<file path="src/rtl/gpio_bank_pkg.sv">
// gpio_bank_pkg: register map, reset values, address window mask and byte-lane helpers
// shared by the GPIO bank and its synchroniser.
package gpio_bank_pkg;

    typedef enum logic [5:0] {
        REG_OUT      = 6'h00,
        REG_OEB      = 6'h01,
        REG_IN       = 6'h02,
        REG_IRQ_EN   = 6'h03,
        REG_IRQ_STAT = 6'h04,
        REG_IRQ_POL  = 6'h05
    } reg_ofs_e;

    localparam logic [31:0] WIN_MASK     = 32'hFFFF_FF00;

    localparam logic [31:0] RST_OUT      = 32'h0000_0000;
    localparam logic [31:0] RST_OEB      = 32'hFFFF_FFFF;
    localparam logic [31:0] RST_IRQ_EN   = 32'h0000_0000;
    localparam logic [31:0] RST_IRQ_STAT = 32'h0000_0000;
    localparam logic [31:0] RST_IRQ_POL  = 32'h0000_0000;

    function automatic logic [31:0] lane_mask(input logic [3:0] sel);
        return {{8{sel[3]}}, {8{sel[2]}}, {8{sel[1]}}, {8{sel[0]}}};
    endfunction

    function automatic logic [31:0] merge_lanes(input logic [31:0] cur,
                                                input logic [31:0] wdat,
                                                input logic [3:0]  sel);
        logic [31:0] m;
        m = lane_mask(sel);
        return (cur & ~m) | (wdat & m);
    endfunction

endpackage

</file>
<file path="src/rtl/gpio_bank_sync.sv">
// gpio_bank_sync: 2-flop pad synchroniser plus a delayed copy for per-pin edge detection
// with selectable polarity (0 = rising, 1 = falling).
module gpio_bank_sync #(
    parameter int W = 16
) (
    input  logic         clk,
    input  logic         rst,
    input  logic [W-1:0] pad_in,
    input  logic [W-1:0] pol,
    output logic [W-1:0] sync_q,
    output logic [W-1:0] edge_det
);

    logic [W-1:0] meta_q;
    logic [W-1:0] dly_q;
    logic [2:0]   fill_q;

    always_ff @(posedge clk) begin
        if (rst) begin
            meta_q <= '0;
            sync_q <= '0;
            dly_q  <= '0;
            fill_q <= '0;
        end else begin
            meta_q <= pad_in;
            sync_q <= meta_q;
            dly_q  <= sync_q;
            fill_q <= {fill_q[1:0], 1'b1};
        end
    end

    // Edges only count once sync and its delayed copy both hold real pad samples.
    assign edge_det = fill_q[2] ? ((sync_q & ~dly_q & ~pol) | (~sync_q & dly_q & pol)) : '0;

endmodule

</file>
<file path="src/rtl/wb_gpio_bank.sv">
// wb_gpio_bank: Wishbone-classic GPIO bank (OUT/OEB/IN, optional edge interrupts).
// Interrupt registers and irq exist only when GPIO_BANK_IRQ_EN is defined.
module wb_gpio_bank
    import gpio_bank_pkg::*;
#(
    parameter int          NPINS    = 16,
    parameter logic [31:0] BASE_ADR = 32'h3000_0000
) (
    input  logic             wb_clk_i,
    input  logic             wb_rst_i,
    input  logic             wbs_stb_i,
    input  logic             wbs_cyc_i,
    input  logic             wbs_we_i,
    input  logic [3:0]       wbs_sel_i,
    input  logic [31:0]      wbs_adr_i,
    input  logic [31:0]      wbs_dat_i,
    output logic             wbs_ack_o,
    output logic [31:0]      wbs_dat_o,
    input  logic [NPINS-1:0] io_in,
    output logic [NPINS-1:0] io_out,
    output logic [NPINS-1:0] io_oeb,
    output logic             irq
);

    logic             in_window;
    logic             req;
    logic             wr;
    logic [5:0]       ofs;
    logic [31:0]      out_wr;
    logic [31:0]      oeb_wr;
    logic [31:0]      rdata;
    logic [NPINS-1:0] out_q;
    logic [NPINS-1:0] oeb_q;
    logic [NPINS-1:0] pin_sync;
    logic [NPINS-1:0] pin_edge;
    logic [NPINS-1:0] pol;

    assign in_window = (wbs_adr_i & WIN_MASK) == (BASE_ADR & WIN_MASK);
    assign req       = wbs_cyc_i & wbs_stb_i & in_window & ~wbs_ack_o;
    assign wr        = req & wbs_we_i;
    assign ofs       = wbs_adr_i[7:2];
    assign out_wr    = merge_lanes(32'(out_q), wbs_dat_i, wbs_sel_i);
    assign oeb_wr    = merge_lanes(32'(oeb_q), wbs_dat_i, wbs_sel_i);

    gpio_bank_sync #(.W(NPINS)) u_sync (
        .clk      (wb_clk_i),
        .rst      (wb_rst_i),
        .pad_in   (io_in),
        .pol      (pol),
        .sync_q   (pin_sync),
        .edge_det (pin_edge)
    );

`ifdef GPIO_BANK_IRQ_EN
    logic [NPINS-1:0] irq_en_q;
    logic [NPINS-1:0] irq_stat_q;
    logic [NPINS-1:0] irq_pol_q;
    logic [31:0]      en_wr;
    logic [31:0]      pol_wr;
    logic [31:0]      clr_mask;
    logic             unused_bits;

    assign en_wr    = merge_lanes(32'(irq_en_q), wbs_dat_i, wbs_sel_i);
    assign pol_wr   = merge_lanes(32'(irq_pol_q), wbs_dat_i, wbs_sel_i);
    assign clr_mask = (wr && ofs == REG_IRQ_STAT) ? (wbs_dat_i & lane_mask(wbs_sel_i)) : '0;
    assign pol      = irq_pol_q;

    // A new edge in the same cycle as its W1C leaves the status bit set.
    always_ff @(posedge wb_clk_i) begin
        if (wb_rst_i) begin
            irq_en_q   <= RST_IRQ_EN[NPINS-1:0];
            irq_stat_q <= RST_IRQ_STAT[NPINS-1:0];
            irq_pol_q  <= RST_IRQ_POL[NPINS-1:0];
            irq        <= 1'b0;
        end else begin
            if (wr && ofs == REG_IRQ_EN)  irq_en_q  <= en_wr[NPINS-1:0];
            if (wr && ofs == REG_IRQ_POL) irq_pol_q <= pol_wr[NPINS-1:0];
            irq_stat_q <= (irq_stat_q & ~clr_mask[NPINS-1:0]) | pin_edge;
            irq        <= |(irq_stat_q & irq_en_q);
        end
    end

    assign unused_bits = ^{wbs_adr_i[1:0], out_wr, oeb_wr, en_wr, pol_wr, clr_mask};
`else
    logic unused_bits;

    assign pol         = '0;
    assign irq         = 1'b0;
    assign unused_bits = ^{wbs_adr_i[1:0], out_wr, oeb_wr, pin_edge};
`endif

    always_comb begin
        rdata = '0;
        case (ofs)
            REG_OUT:      rdata = 32'(out_q);
            REG_OEB:      rdata = 32'(oeb_q);
            REG_IN:       rdata = 32'(pin_sync);
`ifdef GPIO_BANK_IRQ_EN
            REG_IRQ_EN:   rdata = 32'(irq_en_q);
            REG_IRQ_STAT: rdata = 32'(irq_stat_q);
            REG_IRQ_POL:  rdata = 32'(irq_pol_q);
`endif
            default:      rdata = '0;
        endcase
    end

    always_ff @(posedge wb_clk_i) begin
        if (wb_rst_i) begin
            out_q     <= RST_OUT[NPINS-1:0];
            oeb_q     <= RST_OEB[NPINS-1:0];
            wbs_ack_o <= 1'b0;
            wbs_dat_o <= '0;
        end else begin
            wbs_ack_o <= req;
            wbs_dat_o <= (req && !wbs_we_i) ? rdata : '0;
            if (wr && ofs == REG_OUT) out_q <= out_wr[NPINS-1:0];
            if (wr && ofs == REG_OEB) oeb_q <= oeb_wr[NPINS-1:0];
        end
    end

    assign io_out = out_q;
    assign io_oeb = oeb_q;

endmodule

</file>
<file path="config.mk">
export PLATFORM = ihp-sg13g2
export DESIGN_NAME = wb_gpio_bank
export DESIGN_NICKNAME = d
export VERILOG_FILES = /design/src/rtl/gpio_bank_pkg.sv /design/src/rtl/gpio_bank_sync.sv /design/src/rtl/wb_gpio_bank.sv
export SDC_FILE = /design/constraint.sdc
export NUM_CORES = 1
export LEC_CHECK = 0
export BUFFER_PORTS_ARGS = -buffer_cell sg13g2_buf_2
export CAP_MARGIN = 0
export CORE_MARGIN = 25
export CORE_UTILIZATION = 39
export DETAILED_ROUTE_END_ITERATION = 6
export HOLD_SLACK_MARGIN = 0.02
export MAX_ROUTING_LAYER = Metal4
export PLACE_DENSITY = 0.71
export SLEW_MARGIN = 15
export SYNTH_ARGS = -nofsm -noshare
export SYNTH_HDL_FRONTEND = slang
export SYNTH_SLANG_ARGS = --single-unit
</file>
<file path="constraint.sdc">
create_clock -name wb_clk_i -period 1.2 [get_ports wb_clk_i]
set_input_delay 0.06 -clock wb_clk_i [delete_from_list [all_inputs] [get_ports wb_clk_i]]
set_output_delay 0.06 -clock wb_clk_i [all_outputs]
set_load 0.02 [all_outputs]
</file>
<file path="ihp-sg13g2_excerpts/config.mk">
# Excerpt of ihp-sg13g2/config.mk
# The design's config.mk overrides what is set with ?=.
export DONT_USE_CELLS += \
sg13g2_lgcp_1 \
sg13g2_sighold \
sg13g2_slgcp_1 \
sg13g2_dfrbp_2
export MIN_ROUTING_LAYER    ?= Metal2
export MAX_ROUTING_LAYER    ?= Metal5
</file>
<file path="ihp-sg13g2_excerpts/tech.lef">
# Excerpt of ihp-sg13g2/lef/sg13g2_tech.lef
LAYER Metal1
  TYPE ROUTING ;
  DIRECTION HORIZONTAL ;
  PITCH 0.42 ;
  WIDTH 0.16 ;
END Metal1
LAYER Metal2
  TYPE ROUTING ;
  DIRECTION VERTICAL ;
  PITCH 0.48 ;
  WIDTH 0.20 ;
END Metal2
LAYER Metal3
  TYPE ROUTING ;
  DIRECTION HORIZONTAL ;
  PITCH 0.42 ;
  WIDTH 0.20 ;
END Metal3
LAYER Metal4
  TYPE ROUTING ;
  DIRECTION VERTICAL ;
  PITCH 0.48 ;
  WIDTH 0.20 ;
END Metal4
LAYER Metal5
  TYPE ROUTING ;
  DIRECTION HORIZONTAL ;
  PITCH 0.42 ;
  WIDTH 0.20 ;
END Metal5
# Excerpt of ihp-sg13g2/lef/sg13g2_stdcell.lef
SITE CoreSite
  CLASS CORE ;
  SIZE 0.48 BY 3.78 ;
END CoreSite
</file>
<file path="ihp-sg13g2_excerpts/setRC.tcl">
# Excerpt of ihp-sg13g2/setRC.tcl
# Resistance in kohm and capacitance in pF, per um of wire. Final timing uses extracted values instead.
set_layer_rc -layer Metal2 -resistance 2.53519E-03 -capacitance 1.69121E-04
set_layer_rc -layer Metal3 -resistance 1.54329E-03 -capacitance 1.82832E-04
set_layer_rc -layer Metal4 -resistance 6.31424E-04 -capacitance 1.66454E-04
set_layer_rc -layer Metal5 -resistance 6.84051E-04 -capacitance 8.57431E-05
set_wire_rc -signal -resistance 2.07259E-03 -capacitance 1.73072E-04
set_wire_rc -clock -resistance 2.48603E-03 -capacitance 1.44812E-04
</file>
<file path="ihp-sg13g2_excerpts/cells.lib">
/* Parts of the Liberty data used for synthesis and timing (excerpt, values as in the source). It
   holds, for a selection of cell families, the type with the most instances after synthesis of the
   first run. It also covers part of the worst setup path after synthesis of the first run. Delay
   tables are given for some arcs of that path, cut to the rows and columns near its slews and
   loads. Of an arc's conditions, only those that set its delay on the path are kept. Other cells,
   attributes and tables are omitted. */
/* ihp-sg13g2/lib/sg13g2_stdcell_typ_1p20V_25C.lib */
library (sg13g2_stdcell_typ_1p20V_25C) {
  delay_model : table_lookup;
  capacitive_load_unit (1,pf);
  leakage_power_unit : "1pW";
  time_unit : "1ns";
  voltage_unit : "1V";
  nom_temperature : 25;
  nom_voltage : 1.2;
  operating_conditions (sg13g2_stdcell_typ_1p20V_25C) {
    process : 1;
    temperature : 25;
    voltage : 1.2;
  }
  lu_table_template (TIMING_DELAY_7x7ds1) {
    variable_1 : input_net_transition;
    variable_2 : total_output_net_capacitance;
  }
  cell (sg13g2_and4_1) {
    area : 14.5152;
    pin (X) {
      direction : "output";
      function : "(A*B*C*D)";
      max_capacitance : 0.3;
      timing () {
        related_pin : "D";
        timing_sense : positive_unate;
        timing_type : combinational;
        cell_rise (TIMING_DELAY_7x7ds1) {
          index_1 ("0.0186, 0.0966");
          index_2 ("0.001, 0.0234");
          values ( \
            "0.139669, 0.222515", \
            "0.167619, 0.250848" \
          );
        }
      }
    }
    pin (A) {
      direction : "input";
      capacitance : 0.00236977;
    }
    pin (B) {
      direction : "input";
      capacitance : 0.00249579;
    }
    pin (C) {
      direction : "input";
      capacitance : 0.00249119;
    }
    pin (D) {
      direction : "input";
      capacitance : 0.00249915;
    }
  }
  cell (sg13g2_buf_1) {
    area : 7.2576;
    cell_leakage_power : 110.317;
    pin (X) {
      direction : "output";
      function : "A";
      max_capacitance : 0.3;
    }
    pin (A) {
      direction : "input";
      capacitance : 0.00226339;
    }
  }
  cell (sg13g2_buf_4) {
    area : 14.5152;
    pin (X) {
      direction : "output";
      function : "A";
      max_capacitance : 1.2;
      timing () {
        related_pin : "A";
        timing_sense : positive_unate;
        timing_type : combinational;
        cell_fall (TIMING_DELAY_7x7ds1) {
          index_1 ("0.0186, 0.0966");
          index_2 ("0.001, 0.0936");
          values ( \
            "0.0624446, 0.126646", \
            "0.0998451, 0.165055" \
          );
        }
      }
    }
    pin (A) {
      direction : "input";
      capacitance : 0.00370215;
    }
  }
  cell (sg13g2_buf_8) {
    area : 23.5872;
    pin (X) {
      direction : "output";
      function : "A";
      max_capacitance : 2.4;
      timing () {
        related_pin : "A";
        timing_sense : positive_unate;
        timing_type : combinational;
        cell_rise (TIMING_DELAY_7x7ds1) {
          index_1 ("0.0186, 0.0966");
          index_2 ("0.001, 0.1872");
          values ( \
            "0.0558704, 0.128711", \
            "0.0936785, 0.167695" \
          );
        }
      }
    }
    pin (A) {
      direction : "input";
      capacitance : 0.00856578;
    }
  }
  cell (sg13g2_dfrbpq_1) {
    area : 48.9888;
    cell_leakage_power : 510.516;
    pin (Q) {
      direction : "output";
      function : "IQ";
      max_capacitance : 0.3;
    }
    pin (CLK) {
      direction : "input";
      capacitance : 0.00276968;
    }
    pin (D) {
      direction : "input";
      capacitance : 0.00141962;
    }
    pin (RESET_B) {
      direction : "input";
      capacitance : 0.00508666;
    }
    ff (IQ,IQN) {
      clear : "RESET_B'";
      clocked_on : "CLK";
      next_state : "D";
    }
  }
  cell (sg13g2_mux2_1) {
    area : 18.144;
    cell_leakage_power : 246.339;
    pin (X) {
      direction : "output";
      function : "(!S*A0)+(S*A1)";
      max_capacitance : 0.3;
      timing () {
        related_pin : "S";
        timing_sense : negative_unate;
        timing_type : combinational;
        when : "(A0 * !A1)";
        cell_fall (TIMING_DELAY_7x7ds1) {
          index_1 ("0.0186, 0.0966");
          index_2 ("0.001, 0.0234");
          values ( \
            "0.138607, 0.204684", \
            "0.171992, 0.237997" \
          );
        }
      }
    }
    pin (A0) {
      direction : "input";
      capacitance : 0.00278055;
    }
    pin (A1) {
      direction : "input";
      capacitance : 0.00288461;
    }
    pin (S) {
      direction : "input";
      capacitance : 0.00505031;
    }
  }
  cell (sg13g2_nor2b_1) {
    area : 9.072;
    cell_leakage_power : 130.258;
    pin (Y) {
      direction : "output";
      function : "!(A+!B_N)";
      max_capacitance : 0.3;
    }
    pin (A) {
      direction : "input";
      capacitance : 0.00292348;
    }
    pin (B_N) {
      direction : "input";
      capacitance : 0.00226593;
    }
  }
  cell (sg13g2_nor4_2) {
    area : 21.7728;
    pin (Y) {
      direction : "output";
      function : "!(A+B+C+D)";
      max_capacitance : 0.6;
      timing () {
        related_pin : "C";
        timing_sense : negative_unate;
        timing_type : combinational;
        cell_rise (TIMING_DELAY_7x7ds1) {
          index_1 ("0.0186, 0.0966");
          index_2 ("0.001, 0.0468");
          values ( \
            "0.0914896, 0.366506", \
            "0.115165, 0.392629" \
          );
        }
      }
    }
    pin (A) {
      direction : "input";
      capacitance : 0.00575888;
    }
    pin (B) {
      direction : "input";
      capacitance : 0.00571716;
    }
    pin (C) {
      direction : "input";
      capacitance : 0.00567206;
    }
    pin (D) {
      direction : "input";
      capacitance : 0.00553397;
    }
  }
  cell (sg13g2_or2_1) {
    area : 9.072;
    cell_leakage_power : 114.895;
    pin (X) {
      direction : "output";
      function : "(A+B)";
      max_capacitance : 0.3;
    }
    pin (A) {
      direction : "input";
      capacitance : 0.00246875;
    }
    pin (B) {
      direction : "input";
      capacitance : 0.00229712;
    }
  }
  cell (sg13g2_or4_1) {
    area : 14.5152;
    pin (X) {
      direction : "output";
      function : "(A+B+C+D)";
      max_capacitance : 0.3;
      timing () {
        related_pin : "A";
        timing_sense : positive_unate;
        timing_type : combinational;
        cell_fall (TIMING_DELAY_7x7ds1) {
          index_1 ("0.0186, 0.0966, 0.174");
          index_2 ("0.001, 0.0234");
          values ( \
            "0.186325, 0.273292", \
            "0.21251, 0.299456", \
            "0.231399, 0.318971" \
          );
        }
      }
    }
    pin (A) {
      direction : "input";
      capacitance : 0.00258785;
    }
    pin (B) {
      direction : "input";
      capacitance : 0.00249715;
    }
    pin (C) {
      direction : "input";
      capacitance : 0.00246439;
    }
    pin (D) {
      direction : "input";
      capacitance : 0.00238229;
    }
  }
}
</file>
* Cells and area after synthesis of the first run, for the excerpt's cell types *
instances and area
  cell                           count  area of all instances (um2)
  dfrbpq_1                       81     3,968.1
  nor2b_1                        64     580.6
  mux2_1                         48     870.9
  or2_1                          32     290.3
  buf_1                          29     210.5
  buf_4                          5      72.6
  buf_8                          3      70.8
  and4_1                         3      43.5
  nor4_2                         2      43.5
  or4_1                          2      29.0
  types not in the excerpt (16)  61     685.2
  all cells                      330    6,865.1

* Cell delays on the worst setup path before layout of the first run *
No wires, ideal clock.

launch
  path type = input port to flip-flop
  arrival at the input port = 0.0600 ns

arc by arc
  cell    timing arc  edges         input transition (ns)  fanout  load (pF)  arc delay (ns)  arrival at the output (ns)
  or4_1   A -> X      fall -> fall  0.0000                 1       0.0036     0.1900          0.2500
  buf_4   A -> X      fall -> fall  0.0438                 6       0.0258     0.0918          0.3418
  nor4_2  C -> Y      fall -> rise  0.0351                 1       0.0026     0.1058          0.4476
  and4_1  D -> X      rise -> rise  0.0874                 1       0.0087     0.1930          0.6406
  buf_8   A -> X      rise -> rise  0.0629                 8       0.0408     0.0930          0.7336
  mux2_1  S -> X      rise -> fall  0.0354                 1       0.0014     0.1471          0.8806

at the end point
  arrival time = 0.8806 ns
  required time = 1.0782 ns
  setup slack = 0.1976 ns

==> metrics, run 1 <==
Crit path required time=1.41 ns; worst skew pair latency=about 0.33 ns; Worst Hold Class=primary input to flip-flop; H-tree levels=4; routed length on Metal4=about 350 um; status=finished, violations left; grt ovf=0; Worst Hold Depth=4; CTS root buf=buf_4; routed vias=about 2,900; TNS Setup=0 ns; post-synthesis sequential area ratio=between 50 and 60%; top cell type's share of synthesized area=57.8%; max-fanout violation count=1; first-pass GRT wire length=21.6 mm; max cap viols=0; area grow syn2layout=39.4%; clock input transition at the sequential cells of the worst setup and hold paths=0.03 ns; clock skew=0.00433 ns; max_slew headroom=roughly 85%; Setup Viol. Count Final=0; DR WL/cell=24.0 um; kind of critical path=flip-flop to flip-flop; Tapcells=0; final HPWL from detailed placement=11.9 mm; # port buffers=117; CTS Buf Count=17; Crit-path slowest cell=nor4_2; Core Region=approximately 0.017 mm^2; RSZ-0062 raised after global routing=false; critical path peak fanout=5; largest net degree at the start of global routing=17; Die Y=183 um; GR peak layer=Metal2; R2R Path End=io_oeb[4]; FF+latch count, synth=81; slack of the critical path=0.119 ns; number of global-route vias before repair=approximately 3,200; Cell Area, Synth=0.00687 mm^2; Final Power=5.71 mW; synth warn=1; First DRT Iteration DRCs=117; pre-CTS setup slack=-0.00154 ns; dominant cells by area after synthesis=dfrbpq_1 (58%), mux2_1 (13%), nor2b_1 (8.5%); slowest stage delay, CP=0.25 ns; PwrDens=597 mW/mm^2; n_diodes=0; overall routed net length=14.5 mm; Worst Reg-to-Reg Cells=4; Clock Path Buffers=2; Final Hold Slack=0.0857 ns; Final Cell Area=0.00957 mm^2; Metal3 WL post-DR=roughly 5.9 mm; worst r2r src=wbs_ack_o; DRT Pass-1 Iters=4; achievable frequency=0.925 GHz; WL Metal2=~8.2 mm; CTS Sinks=81; effective utilization at floorplan=40.5%; Synth Instances=330; vias per cell=4.86; Placed Area=0.00857 mm^2; Worst Tran Pin Value=0.386 ns; Worst Path Arrival=1.30 ns; final layout net count=679; Final min period=1.08 ns; Peak supply drop=9960 uV; HP Start=wbs_we_i; Placer Congestion=0.688; Syn Area/Cell=20.8 um^2; antenna viol nets, final=0; Pins Over Slew Limit=0; dominant synthesized flop cell=dfrbpq_1; GRT Metal3 Usage=9.04%; Setup crit start kind=flip-flop; grt Metal2 use=15.5%; initial antenna violation count=0; unique cell type count in the Yosys netlist=26; most common cell in the netlist=dfrbpq_1; Chip Width=roughly 180 um; crit share post-route=90.1%; failing checks=max-fanout violations; TritonCTS clock tree=done; Fin. Hold Viols=0; crit end category=flip-flop; Synth area leader=dfrbpq_1; Overall Global Routing Usage=8.25%; share of post-route cells with drive strength above 1=26.4%; Commonest cells post-synth=dfrbpq_1 (81), nor2b_1 (64), mux2_1 (48); Site Rows=34; Remaining DRCs=0; Worst Hold Path EP=wbs_dat_o[5]; Metal4 usage=0%; Leak=525 nW; crit-path cells=nor4_2 > nand4_1 > buf_1 > mux2_1; I/O pins=155; Die Footprint=0.0334 mm^2; reg2reg setup slack=~0.12 ns
-- stage by stage --
stage	util, %	cells
6_report	56.4	603
5_1_grt	56.4	603
4_1_cts	56.4	603
3_5_place_dp	50.5	539
3_3_place_gp	50.5	539
2_1_floorplan	-	426
-- worst max-delay path by stage --
stage	cells after the start	startpoint	endpoint	slack [ns]
global route	4	wbs_ack_o	io_oeb[6]	0.05
detailed placement	6	wbs_adr_i[6]	io_out[8]	-0.002
floorplan	6	wbs_adr_i[6]	io_out[0]	0.20
global placement	6	wbs_adr_i[6]	io_oeb[5]	0.01
CTS	4	wbs_ack_o	io_out[8]	0.11
finish	4	wbs_ack_o	io_oeb[4]	0.12
-- power breakdown --
group	switching, mW	internal, mW
clock	0.709	1.04
sequential	0.00668	3.62
combinational	0.147	0.188
-- layer usage --
layer,up-vias,part of all wire (%)
Metal1,1598,-
Metal2,1284,57
Metal3,46,41
Metal4,0,2.4
Metal5,-,0
-- layout by cell type, fill, tap and decap left out --
cell             n
buf_2          120
dfrbpq_1        81
tiehi           81
nor2b_1         64
mux2_1          48
or2_1           32
dlygate4sd3_1   32
buf_1           26
buf_8           21
inv_1           18
tielo           17
a22oi_1         16
nor3_2          10
nor3_1           9
nor4_1           4
buf_4            4
and4_1           3
nand2_1          3
nand4_1          3
and2_1           2
or4_1            2
nor4_2           2
nor2_2           2
nor2_1           1
nand2b_1         1
o21ai_1          1
-- critical path: cells and delay by family, from the launching register on --
kind,cells,cell delay (ns)
buffers and inverters,1,0.17
DFF,1,0.18
muxes,1,0.15
and+or+nand+nor,2,0.46
-- cells by family after synthesis --
| family | after synthesis | synth area share, % |
|---|---|---|
| AO/OA/AOI/OAI | 17 | 2.66 |
| buffers and inverters | 44 | 6.45 |
| flip-flops | 81 | 57.8 |
| AND/OR/NAND/NOR | 138 | 20.2 |
| other | 2 | 0.211 |
| multiplexers | 48 | 12.7 |
-- registers in the layout, summed over array words and instances, names as in the netlist --
signal	cells
io_oeb	16
io_out	16
u_sync.meta_q	16
u_sync.sync_q	16
wbs_ack_o	1
wbs_dat_o	16
-- cell type report --
cell class	count	area (um^2)
Inverter	3	16.3
Clock inverter	15	81.6
Sequential cell	81	3970
Fill cell	916	7390
Timing Repair Buffer	186	1960
Clock buffer	17	392
Multi-Input combinational cell	203	2440
Tie cell	98	711
-- timing repair --
item | in CTS | in global routing
gates resized for setup | 0 | 0
hold buffers | 32 | 0
setup buffers | 0 | 0
hold endpoints to repair | 48 | 0
Power figures use the tool's default switching activity.
==> inputs of run 2 (changes only) <==
ABC_AREA = 1   (was not set)
BUFFER_PORTS_ARGS = -buffer_cell sg13g2_buf_4   (was -buffer_cell sg13g2_buf_2)
CORE_ASPECT_RATIO = 1.5   (was not set)
==> run 2 against run 1 <==
  * The run still ends with max-fanout violations unresolved
  * Critical endpoint is now io_out[14]
  * Non-clock buffer count up 19
  * Worst setup slack worse by 0.048 ns
  * Sequential cell count unchanged
  * Synthesized area down 0.92%
==> metrics, run 2 <==
DR WL/cell=about 24 um; I/O pins=approximately 160; PwrDens=641 mW/mm^2; largest net degree at the start of global routing=17; synth warn=1; Core Region=~0.017 mm^2; Leak=481 nW; Crit path required time=between 1 and 1.5 ns; Setup crit start kind=flip-flop; DRT Pass-1 Iters=4; top cell type's share of synthesized area=58.3%; # port buffers=roughly 120; crit end category=flip-flop; commonest non-fill, non-tap cell in the layout=buf_4; Placer Congestion=0.660; max cap viols=0; H-tree levels=4; Fin. Hold Viols=0; Synth Instances=around 420; dominant cells by area after synthesis=dfrbpq_1 (58%), nor2b_1 (6.8%), nand2_1 (6.7%); placed cells=642; n_diodes=0; clock input transition at the sequential cells of the worst setup and hold paths=0.03 ns; Chip Width=158 um; Site Rows=42; vias per cell=4.85; Synth area leader=dfrbpq_1; Overall Global Routing Usage=9.76%; dominant synthesized flop cell=dfrbpq_1; critical path peak fanout=8; Syn Area/Cell=about 16 um^2; post-synthesis sequential area ratio=58.3%; Placed Area=around 0.0093 mm^2; status=finished, violations left; commonest non-fill, non-tap cells in the layout=buf_4 (121), tiehi (81), dfrbpq_1 (80), nand2_1 (62), inv_1 (55); Die Footprint=approximately 0.033 mm^2; WL Metal2=9.61 mm; FF+latch count, synth=81; CTS Sinks=81; Tapcells=0; First DRT Iteration DRCs=209; initial antenna violation count=0; most common cell in the netlist=dfrbpq_1; failing checks=max-fanout violations; overall routed net length=16.8 mm; share of post-route cells with drive strength above 1=22.2%; Remaining DRCs=0; achievable frequency=about 0.89 GHz; final layout net count=787; CTS root buf=buf_8; antenna viol nets, final=0; Worst Path Arrival=1.31 ns; Cell Area, Synth=0.00680 mm^2; max-fanout violation count=1; first-pass GRT wire length=25.5 mm; Peak supply drop=roughly 11,000 uV; routed length on Metal4=between 800 and 900 um; Clock Path Buffers=2; final std cells w/o fill=711; grt ovf=0; max_slew headroom=between 90% and 100%; kind of critical path=flip-flop to flip-flop; Final min period=1.13 ns; effective utilization at floorplan=40.0%; CTS Buf Count=17; routed vias=3,450; TritonCTS clock tree=done; Commonest cells post-synth=dfrbpq_1 (81), nand2_1 (63), nor2b_1 (51); unique cell type count in the Yosys netlist=20; Metal3 WL post-DR=~6.3 mm; Final Power=between 6 and 7 mW; area grow syn2layout=58.3%; final HPWL from detailed placement=roughly 14 mm; Pins Over Slew Limit=0; crit share post-route=94.1%; worst skew pair latency=about 0.29 ns; Die Y=212 um; Worst Hold Class=primary input to flip-flop; Setup Viol. Count Final=0; clock skew=0.00661 ns; number of global-route vias before repair=3,622; Worst Tran Pin Value=0.204 ns; Final Cell Area=0.0108 mm^2
[run 2: cell count changes in the layout (fill, tap and decap cells not counted), moves of 18 or more]
cell,before,now
nand3_1,0,18
buf_2,120,7
mux2_1,48,0
nand2b_1,1,19
nand4_1,3,37
buf_4,4,121
nand2_1,3,62
nor2_1,1,27
or2_1,32,0
inv_1,18,55
[run 2: final timing paths]
path                         start          endpoint  slack (ns)  depth (start not counted)
setup / recovery         wbs_ack_o        io_out[14]        0.07                          9
hold / removal        wbs_sel_i[0]         io_oeb[1]        0.02                          3
setup reg to reg         wbs_ack_o        io_out[14]        0.07                          9
hold reg to reg   u_sync.meta_q[9]  u_sync.sync_q[9]        0.26                          1
[run 2: cells by family (layout without fill, tap and decap cells)]
kind of cell	after synthesis	after routing	share of synthesized area, %
buffers and inverters	84	277	8.22
AO/OA/AOI/OAI	32	32	4.74
flip-flops	81	81	58.3
AND/OR/NAND/NOR	223	223	28.5
other	2	98	0.213
[run 2: stage by stage]
stage               hold slack [ns]  TNS [ns]  utilization, %  setup WS (ns)
detailed placement            0.215         0            54.7         0.0296
global placement              0.213         0            54.7         0.0892
finish                       0.0201         0            63.3         0.0710
global route                 0.0328  -0.00623            63.3       -0.00385
floorplan                     0.150         0               -          0.166
CTS                          0.0206         0            62.9         0.0369
[run 2: final cells by class]
cell class | count | area [um^2]
tie | 98 | 711
clock inverter | 15 | 81.6
sequential | 81 | 3970
clock buffer | 17 | 749
inverter | 40 | 218
timing repair buffer | 205 | 2750
multi-input combinational | 255 | 2280
fill | 850 | 6230
[run 2: what timing repair did]
| action | in CTS | in global routing |
|---|---|---|
| endpoints found under the setup margin | 0 | 46 |
| setup buffers | 0 | 3 |
| endpoints found under the hold margin | 35 | 0 |
| resized for setup | 0 | 13 |
| hold buffers | 34 | 0 |
[run 2: where the power goes]
part	switching, mW	total (mW)	internal, mW
Combinational	0.155	0.366	0.211
Clock	0.871	2.90	2.03
Sequential	0.00608	3.63	3.63
Total	1.03	6.90	5.87
[run 2: critical path, cell delays in order, from the launching register on]
cell and delay, ns:
dfrbpq_2 0.19, nor2_1 0.07, nand2b_1 0.07, nor2_2 0.07, nand2_2 0.07, nor3_2 0.13
buf_8 0.12, buf_1 0.10, nand4_1 0.11, nor2b_1 0.10
[run 2: layer usage]
layer | share of wire (%) | up-vias | GRT usage, %
Metal5 | 0 | - | -
Metal3 | 38 | 113 | 9.53
Metal4 | 5.0 | 0 | 0.282
Metal1 | - | 1887 | -
Metal2 | 57 | 1450 | 19.5
